===== config.mk =====
export PLATFORM = ihp-sg13g2
export DESIGN_NAME = idiv_flat
export DESIGN_NICKNAME = d
export VERILOG_FILES = /design/src/rtl/idiv_if.sv /design/src/rtl/idiv.sv /design/src/flat_wrapper.sv
export SDC_FILE = /design/constraint.sdc
export NUM_CORES = 2
export LEC_CHECK = 0
export BUFFER_PORTS_ARGS = -buffer_cell sg13g2_buf_4
export CORE_UTILIZATION = 55
export CTS_CLUSTER_DIAMETER = 120
export DETAILED_ROUTE_END_ITERATION = 6
export PLACE_DENSITY_LB_ADDON = 0.12
export REMOVE_ABC_BUFFERS = 1
export SYNTH_ARGS = -nofsm -noshare
export SYNTH_HDL_FRONTEND = slang
export SYNTH_SLANG_ARGS = --single-unit

===== constraint.sdc =====
create_clock -name clk -period 3.4 [get_ports clk]
set_input_delay 0.34 -clock clk [delete_from_list [all_inputs] [get_ports clk]]
set_output_delay 0.34 -clock clk [all_outputs]
set_load 0.01 [all_outputs]

===== src/rtl/idiv_if.sv =====
// Handshake and data bundle for the iterative integer divider (idiv).
// Signal names follow the divider's established port names.
interface idiv_if;
    logic        clkEn;
    logic        en;
    logic [2:0]  op;
    logic [64:0] R;
    logic [64:0] C;
    logic [64:0] Res;
    logic [5:0]  flg;
    logic        busy;
    logic        done;

    modport master (output clkEn, en, op, R, C, input Res, flg, busy, done);
    modport slave  (input clkEn, en, op, R, C, output Res, flg, busy, done);
endinterface


===== src/rtl/idiv.sv =====
// Restoring radix-2 integer divider, 32/64-bit, signed/unsigned, quotient or remainder.
// Optional macro IDIV_EARLY_OUT_EN skips the leading-zero iterations of |dividend|.
//
// state | meaning
// IDLE  | waiting for a start request
// PREP  | take operand magnitudes, record signs, load counter
// ITER  | one quotient bit per enabled cycle, counter counts down
// FIX   | apply signs, select quotient/remainder, compute flags
// DONE  | result valid, done pulse; a new start may be accepted here
module idiv (
    input  logic   clk,
    input  logic   rst,
    idiv_if.slave  bus
);
    typedef enum logic [2:0] {IDLE, PREP, ITER, FIX, DONE} state_t;
    state_t state, state_nxt;

    logic [63:0] dvd_raw, dvs_raw, dvs_abs, quo, rem;
    logic [6:0]  cnt;
    logic        op_short, op_rem, op_signed;
    logic        q_neg, r_neg, dz, ovf;
    logic [64:0] res_q;
    logic [5:0]  flg_q;

    logic [63:0] mask, mask_in, min_val, r_abs, c_abs, quo_init;
    logic        r_sign, c_sign, div_zero, ovf_p, skip_iter, accept;
    logic [6:0]  cnt_init;
    logic [64:0] rem_sh, diff;
    logic        ge;
    logic [63:0] rem_nxt, q_mag, q_fix, r_fix, res_fix;
    logic [5:0]  flg_fix;
    logic        unused_ok;

    assign unused_ok = ^{bus.R[64], bus.C[64]};

    assign mask_in = bus.op[2] ? 64'h0000_0000_FFFF_FFFF : 64'hFFFF_FFFF_FFFF_FFFF;
    assign mask    = op_short  ? 64'h0000_0000_FFFF_FFFF : 64'hFFFF_FFFF_FFFF_FFFF;
    assign min_val = op_short  ? 64'h0000_0000_8000_0000 : 64'h8000_0000_0000_0000;
    assign accept  = bus.en && (state == IDLE || state == DONE);

    // Operand preparation, evaluated while in PREP
    always_comb begin
        r_sign   = op_short ? dvd_raw[31] : dvd_raw[63];
        c_sign   = op_short ? dvs_raw[31] : dvs_raw[63];
        r_abs    = (op_signed && r_sign) ? ((-dvd_raw) & mask) : dvd_raw;
        c_abs    = (op_signed && c_sign) ? ((-dvs_raw) & mask) : dvs_raw;
        div_zero = (dvs_raw == 64'd0);
        ovf_p    = op_signed && (dvd_raw == min_val) && (dvs_raw == mask);
`ifdef IDIV_EARLY_OUT_EN
        cnt_init = 7'd0;
        for (int i = 0; i < 64; i++) begin
            if (r_abs[i]) cnt_init = 7'(i + 1);
        end
        // Align the leading one to bit 63 so the first iteration consumes it.
        quo_init  = r_abs << (7'd64 - cnt_init);
        skip_iter = div_zero || (cnt_init == 7'd0);
`else
        cnt_init  = op_short ? 7'd32 : 7'd64;
        quo_init  = op_short ? (r_abs << 32) : r_abs;
        skip_iter = div_zero;
`endif
    end

    // One restoring step: shift in next dividend bit, subtract if it fits
    always_comb begin
        rem_sh  = {rem, quo[63]};
        diff    = rem_sh - {1'b0, dvs_abs};
        ge      = ~diff[64];
        rem_nxt = ge ? diff[63:0] : rem_sh[63:0];
    end

    always_comb begin
        q_mag = quo & mask;
        q_fix = q_neg ? ((-q_mag) & mask) : q_mag;
        r_fix = r_neg ? ((-rem) & mask) : rem;
        if (dz) begin
            q_fix = mask;
            r_fix = dvd_raw;
        end
        res_fix = op_rem ? r_fix : q_fix;
        flg_fix = {dz, ovf, 1'b0, (op_short ? res_fix[31] : res_fix[63]),
                   ~|res_fix, ~^res_fix[7:0]};
    end

    always_ff @(posedge clk) begin
        if (rst)
            state <= IDLE;
        else if (bus.clkEn)
            state <= state_nxt;
    end

    always_comb begin
        state_nxt = state;
        case (state)
            IDLE: if (bus.en) state_nxt = PREP;
            PREP: state_nxt = skip_iter ? FIX : ITER;
            ITER: if (cnt == 7'd1) state_nxt = FIX;
            FIX:  state_nxt = DONE;
            DONE: state_nxt = bus.en ? PREP : IDLE;
            default: state_nxt = IDLE;
        endcase
    end

    always_ff @(posedge clk) begin
        if (rst) begin
            dvd_raw   <= '0;
            dvs_raw   <= '0;
            dvs_abs   <= '0;
            quo       <= '0;
            rem       <= '0;
            cnt       <= '0;
            op_short  <= 1'b0;
            op_rem    <= 1'b0;
            op_signed <= 1'b0;
            q_neg     <= 1'b0;
            r_neg     <= 1'b0;
            dz        <= 1'b0;
            ovf       <= 1'b0;
            res_q     <= '0;
            flg_q     <= '0;
        end else if (bus.clkEn) begin
            if (accept) begin
                dvd_raw   <= bus.R[63:0] & mask_in;
                dvs_raw   <= bus.C[63:0] & mask_in;
                op_short  <= bus.op[2];
                op_rem    <= bus.op[1];
                op_signed <= bus.op[0];
            end
            case (state)
                PREP: begin
                    quo     <= quo_init;
                    dvs_abs <= c_abs;
                    rem     <= '0;
                    cnt     <= skip_iter ? 7'd0 : cnt_init;
                    q_neg   <= op_signed && (r_sign ^ c_sign);
                    r_neg   <= op_signed && r_sign;
                    dz      <= div_zero;
                    ovf     <= ovf_p;
                end
                ITER: begin
                    rem <= rem_nxt;
                    quo <= {quo[62:0], ge};
                    cnt <= cnt - 7'd1;
                end
                FIX: begin
                    res_q <= {1'b0, res_fix};
                    flg_q <= flg_fix;
                end
                default: ;
            endcase
        end
    end

    assign bus.Res  = res_q;
    assign bus.flg  = flg_q;
    assign bus.busy = (state == PREP) || (state == ITER) || (state == FIX);
    assign bus.done = (state == DONE);
endmodule


===== src/flat_wrapper.sv =====
// flat-port wrapper written by rule: the top's interface ports become plain ports
module idiv_flat 
  (clk, rst, bus_clkEn, bus_en, bus_op, bus_R, bus_C, bus_Res, bus_flg, bus_busy, bus_done);
  idiv_if bus_i ();
  input  logic clk;
  input  logic rst;
  input wire logic [$bits(bus_i.clkEn)-1:0] bus_clkEn;
  input wire logic [$bits(bus_i.en)-1:0] bus_en;
  input wire logic [$bits(bus_i.op)-1:0] bus_op;
  input wire logic [$bits(bus_i.R)-1:0] bus_R;
  input wire logic [$bits(bus_i.C)-1:0] bus_C;
  output wire logic [$bits(bus_i.Res)-1:0] bus_Res;
  output wire logic [$bits(bus_i.flg)-1:0] bus_flg;
  output wire logic [$bits(bus_i.busy)-1:0] bus_busy;
  output wire logic [$bits(bus_i.done)-1:0] bus_done;
  assign bus_i.clkEn = bus_clkEn;
  assign bus_i.en = bus_en;
  assign bus_i.op = bus_op;
  assign bus_i.R = bus_R;
  assign bus_i.C = bus_C;
  assign bus_Res = bus_i.Res;
  assign bus_flg = bus_i.flg;
  assign bus_busy = bus_i.busy;
  assign bus_done = bus_i.done;
  idiv u_core (.clk(clk), .rst(rst), .bus(bus_i));
endmodule

**After elaboration in Yosys (flattened, before gate mapping)**

Cells that the tools add are included.

- Add/subtract/negate cells: 6
- $mul: 0
- Div/mod/pow operators: 0
- $lt $le $gt $ge: 0
- Eq/ne operators: 9
- Shift-type cells: 0
- Muxes and demuxes: 25
- Bitwise operators: 9
- Reduce and logical (&&, ||, !) cells: 20

Operators with widths:

| kind | count |
|---|---|
| two-way mux 64 bit | 12 |
| AND 64 bit | 7 |
| negation 64 bit | 4 |
| one-hot mux 64 bit (2 select lines) | 2 |
| equality test 64 bit | 2 |
| subtractor 65 x 64 -> 65 bit | 1 |
| logical NOT 64 bit | 1 |
| OR reduction 64 bit | 1 |
| one-hot mux 3 bit (5 select lines) | 1 |
| two-way mux 7 bit | 2 |
| one-hot mux 7 bit (2 select lines) | 1 |
| AND reduction 2 bit | 4 |
| XNOR reduction 8 bit | 1 |
| equality test 7 x 1 -> 1 bit (second input constant) | 1 |
| subtractor 7 x 1 -> 7 bit (second input constant) | 1 |
| equality test 3 x 2 -> 1 bit (second input constant) | 2 |
| logical AND 1 bit | 6 |
| two-way mux 3 bit | 2 |
| two-way mux 1 bit | 5 |
| equality test 3 x 1 -> 1 bit (second input constant) | 1 |
| equality test 3 bit (second input constant) | 1 |
| logical NOT 3 bit | 1 |
| logical OR 1 bit | 3 |
| AND reduction 3 bit | 1 |
| 6 further kinds | 6 |

- Register bits after elaboration: 406
- Latch bits: 0
- Bits in writable memories: 0
- Bits in read-only memories: 0
- Bits of input ports: 137
- Logic and storage cells: 85
- Memories kept: 0

**Logic depth before layout (Yosys ltp)**

- Depth in word-level cells: 9
- Depth in mapped cells: 29

**Worst setup path after synthesis**

Ideal clock, no wire load.

- Path kind: reg-to-reg
- From: register u_core.rem[0]
- To: register u_core.flg_q[1], in the netlist u_core.bus.flg[1]
- Arrival time: 3.440 ns
- Required time: 3.272 ns
- Slack: -0.168 ns
- Cell stages (with the launch flop): 27
- Path buffers: 6
- Period minus slack after synthesis: 3.568 ns
- Path through: dfrbpq_1 -> buf_8 -> nor4_2 -> nand4_1 -> nor4_2 -> nand4_1 -> nor4_2 -> nand3b_1 -> or3_1 -> or3_1 -> buf_2 -> or3_1 -> buf_4 -> or2_1 -> buf_2 -> or3_1 -> buf_2 -> or3_1 -> buf_2 -> nor2_1 -> mux2_1 -> a221oi_1 -> nor4_1 -> nor4_1 -> nand4_1 -> or4_1 -> o21ai_1

- Word-level cells in the longest chain between the ends: 7

Ends and longest elaborated chain:

| element | line | source |
|---|---|---|
| start, declared | idiv.sv:18 | `logic [63:0] dvd_raw, dvs_raw, dvs_abs, quo, rem;` |
| start signal, assigned | idiv.sv:141 | `rem <= rem_nxt;` |
| negation 64 bit | idiv.sv:75 | `r_fix = r_neg ? ((-rem) & mask) : rem;` |
| AND 64 bit | idiv.sv:75 |  |
| two-way mux 64 bit * | idiv.sv:75 |  |
| two-way mux 64 bit * | idiv.sv:76 | `if (dz) begin` |
| two-way mux 64 bit * | idiv.sv:80 | `res_fix = op_rem ? r_fix : q_fix;` |
| OR reduction 64 bit * | idiv.sv:82 | `~\|res_fix, ~^res_fix[7:0]};` |
| logical NOT 1 bit * | idiv.sv:82 |  |
| end signal, assigned | idiv.sv:147 | `flg_q <= flg_fix;` |
| end, declared | idiv.sv:23 | `logic [5:0] flg_q;` |

Mark *: on every way between the ends. The rest lies on a longest branch, timed or not.
A chain may end at the register's enable or synchronous reset.

**Worst setup path in the final report**

- From: register u_core.rem[3]
- To: register u_core.flg_q[1], in the netlist u_core.bus.flg[1]

Same word-level chain as after synthesis.

==> reports/metrics.yaml <==
r2r_slack_ns: -0.07
drc: 0
syn2layout_area_growth_pct: 18.5
core_area_um2: 97500
hold_class: "primary input to register"
drv_fanout: 0
clock_sinks: 406
drive_gt1_share_pct: 9.84
reg2reg_from: "u_core.rem[3]"
ys_seq_area_share_pct: 36.5
wire_per_inst_um: 26.7
critPathSlowestCell: "dfrbpq_2"
die_height_um: 350
ys.flop_type: "dfrbpq_1"
rsz0062_at_grt: "yes"
drt_iter0_markers: 2042
leakagePower_nw: 2380
rows: 82
setup-violations-final: 3
vias: 29200
muxShareOfSynthArea_pct: 0.333
fin_hold_ws_ns: 0.209
critical_path.max_fanout: 4
cts_buffers: 60
cp-endpoint: "u_core.bus.flg[1]"
synth_compound_area_share_pct: 16.7
final_max_slew_viol_count: 0
grt_pass1_wl_um: 196000
synth_area_um2: 54600
crit_family: "simple AND/OR/NAND/NOR gates"
reg2reg_to: "u_core.bus.flg[1]"
crit_start: "u_core.rem[3]"
postRouteAntennaNets: 0
antenna_found_initial: 0
n_tap_cell: 0
start_util_pct: 56.0
violations: "setup timing"
yosys.area_share.simple_pct: 26.2
critPathMostFrequentCell: "nor4_2"
crit_chain: "nor4_2, nand4_1, buf_2, nor4_2, nand4_1, buf_2, nor4_2, nand3b_1, or3_1, or3_1, or3_1, buf_2, or2_1, or2_1, or2_1, nor3_2, mux2_1, a221oi_1, o21ai_1, nor4_2, nand4_1, or4_1, o21ai_1"
worst_slew_pin_slew_ns: 0.846
dp_hpwl_um: 105000
setup.worst_path.end_class: "register"
drv_cap: 0
grt_start_max_net_pins: 9
vdd_ir_drop_max_mv: 18.3
ys_warn_count: 1
finalWeightedCongestion: 0.539
wirelength_um: 131000
pin_count: 210
cp.depth: 23
syn-mean-instance-area_um2: 13.1
synthDistinctLibCells: 37
n_antenna_cell: 0
die_area_um2: 122000
finalClockSkew_ns: 0.00976
crit_buf_inv: 3
die_w_um: 350
hold_viol_final: 0
gr-total-overflow: 0
crit_type: "register to register"
metal3_length_um: 56200
slowest_delay_ns: 0.19
clock_path_buffers: 3
setup_slack_ns: -0.0690
clk_latency_ns: 0.30
fin_crit_ns: 3.47
multi_input_area_um2: 29700
cts_tree: "built"
p_per_area_nw_per_um2: 431
maxSlewHeadroom_pct: 66.2
fillCellCount: 5123
grt_usage_pct: 13.5
fmaxAchievable_ghz: 0.288
grt_pass1_vias: 28200
cts_hold_buf: 0
synth_comb_area_leader: "simple AND/OR/NAND/NOR gates"
outcome: "finished with violations"
syn_inst: 4171
dr.pass1.iters: 5
regArea_um2: 19900
cp.arrival_ns: 3.63
via_per_inst: 5.95
nets: 5032
root_buffer: "buf_16"
ys_ff_latch: 406
fin_crit_sh_pct: 102
htreeDepth: 3
wl_metal2_um: 66700
clk_pin_slew_worst_paths_ns: 0.02
synth_xor_area_share_pct: 10.2
metal4WireLength_um: 7850
post-place-ws_ns: -0.213
critical_path.startpoint_type: "register"
worst-r2r-cell-count: 23
port_buffers: 205
cp_data_required_time_ns: 3.56
layout by cell type, fill, tap and decap left out, types with 107 or more instances in the layout:
master,Yosys,final
tiehi,1,406
o21ai_1,327,327
dfrbpq_1,406,403
xor2_1,153,153
nand2_1,528,524
buf_1,500,552
a21oi_1,403,388
nor3_1,142,134
a22oi_1,107,107
xnor2_1,230,230
buf_4,41,212
inv_1,168,170
nor2_1,506,438
flip-flops by register name (all words and copies together) (netlist names):
register,count
u_core.bus.Res,64
u_core.dvd_raw,64
u_core.dvs_abs,64
u_core.dvs_raw,64
u_core.quo,64
u_core.rem,64
u_core.cnt,7
u_core.bus.flg,5
u_core.state,3
u_core.dz,1
u_core.op_rem,1
u_core.op_short,1
u_core.op_signed,1
u_core.ovf,1
u_core.q_neg,1
u_core.r_neg,1
cells in the mapped netlist, types with 10 or more instances:
master / instances / share of area, %
nand3b_1: 81 / 1.9
a21o_1: 32 / 0.74
nand3_1: 39 / 0.65
nand2_1: 528 / 7.0
o21ai_1: 327 / 5.4
buf_4: 41 / 1.1
nand2b_1: 100 / 1.7
xor2_1: 153 / 4.1
inv_1: 168 / 1.7
buf_1: 500 / 6.7
nor4_1: 43 / 0.86
nor3_1: 142 / 2.4
or2_1: 38 / 0.63
or3_1: 21 / 0.49
xnor2_1: 230 / 6.1
nor2b_1: 83 / 1.4
nor2_1: 506 / 6.7
mux2_1: 10 / 0.33
buf_2: 30 / 0.50
a21oi_1: 403 / 6.7
or4_1: 12 / 0.32
nand4_1: 42 / 0.84
a221oi_1: 62 / 1.6
and2_1: 29 / 0.48
a22oi_1: 107 / 2.1
dfrbpq_1: 406 / 36
how the worst min path moves through the flow:
| stage | from | slack, ns | to | depth (start not counted) |
|---|---|---|---|---|
| 2_1_floorplan | u_core.dvd_raw[54] | 0.27 | u_core.dvd_raw[54] | 2 |
| 3_3_place_gp | u_core.dvd_raw[54] | 0.29 | u_core.dvd_raw[54] | 2 |
| 3_5_place_dp | u_core.bus.Res[32] | 0.29 | u_core.bus.Res[32] | 2 |
| 4_1_cts | bus_C[4] | 0.14 | u_core.dvs_raw[4] | 3 |
| 5_1_grt | bus_R[6] | 0.14 | u_core.dvd_raw[6] | 3 |
| 6_report | bus_C[1] | 0.21 | u_core.dvs_raw[1] | 3 |
per-layer routing:
metal | global-route usage (%) | share of wire, % | vias to the layer above
Metal1 | - | - | 15000
Metal2 | 33.2 | 51 | 13100
Metal3 | 21.3 | 43 | 993
Metal4 | 0.650 | 6.0 | 26
Metal5 | 0 | 0.18 | -
stage by stage:
step	cells	power, mW	utilization (%)	TNS, ns	cell area, µm²
floorplan	4002	10.7	-	-46.49	52900
CTS	4832	24.1	64.9	-0.0312	63200
finish	4900	27.8	66.3	-0.127	64700
global route	4900	29.2	66.3	-12.29	64700
global placement	4733	19.6	61.6	-0.119	60000
detailed placement	4733	19.8	61.6	-0.268	60000
what timing repair did:
item	in CTS	in global routing
setup buffers	32	76
resized for setup	3	177
endpoints found under the setup margin	4	135
pin swaps	12	83
kinds of logic (layout without fill, tap and decap cells):
group           Yosys count  after routing
other cells               2            408
xor+xnor                383            383
mux                      10             10
compound gates          932            932
flops                   406            406
buf+inv                 743           1066
simple gates           1695           1695
report_power, final:
group          internal (mW)  switching (mW)
sequential              6.88           0.264
clock                   2.78            1.49
combinational           8.81            7.61
worst min-delay path: stages:
cell and delay (ns):
buf_4 0.06, nand2_1 0.03, a21oi_1 0.05
final cells by class:
cell class | count | share of cell area (%)
multi-input combinational | 3020 | 45.9
sequential | 406 | 30.8
timing repair buffer | 831 | 12.8
tie | 408 | 4.58
clock buffer | 65 | 4.56
inverter | 168 | 1.41
clock inverter | 2 | 0.0168
Note: power is estimated with default switching activity, not from simulation.
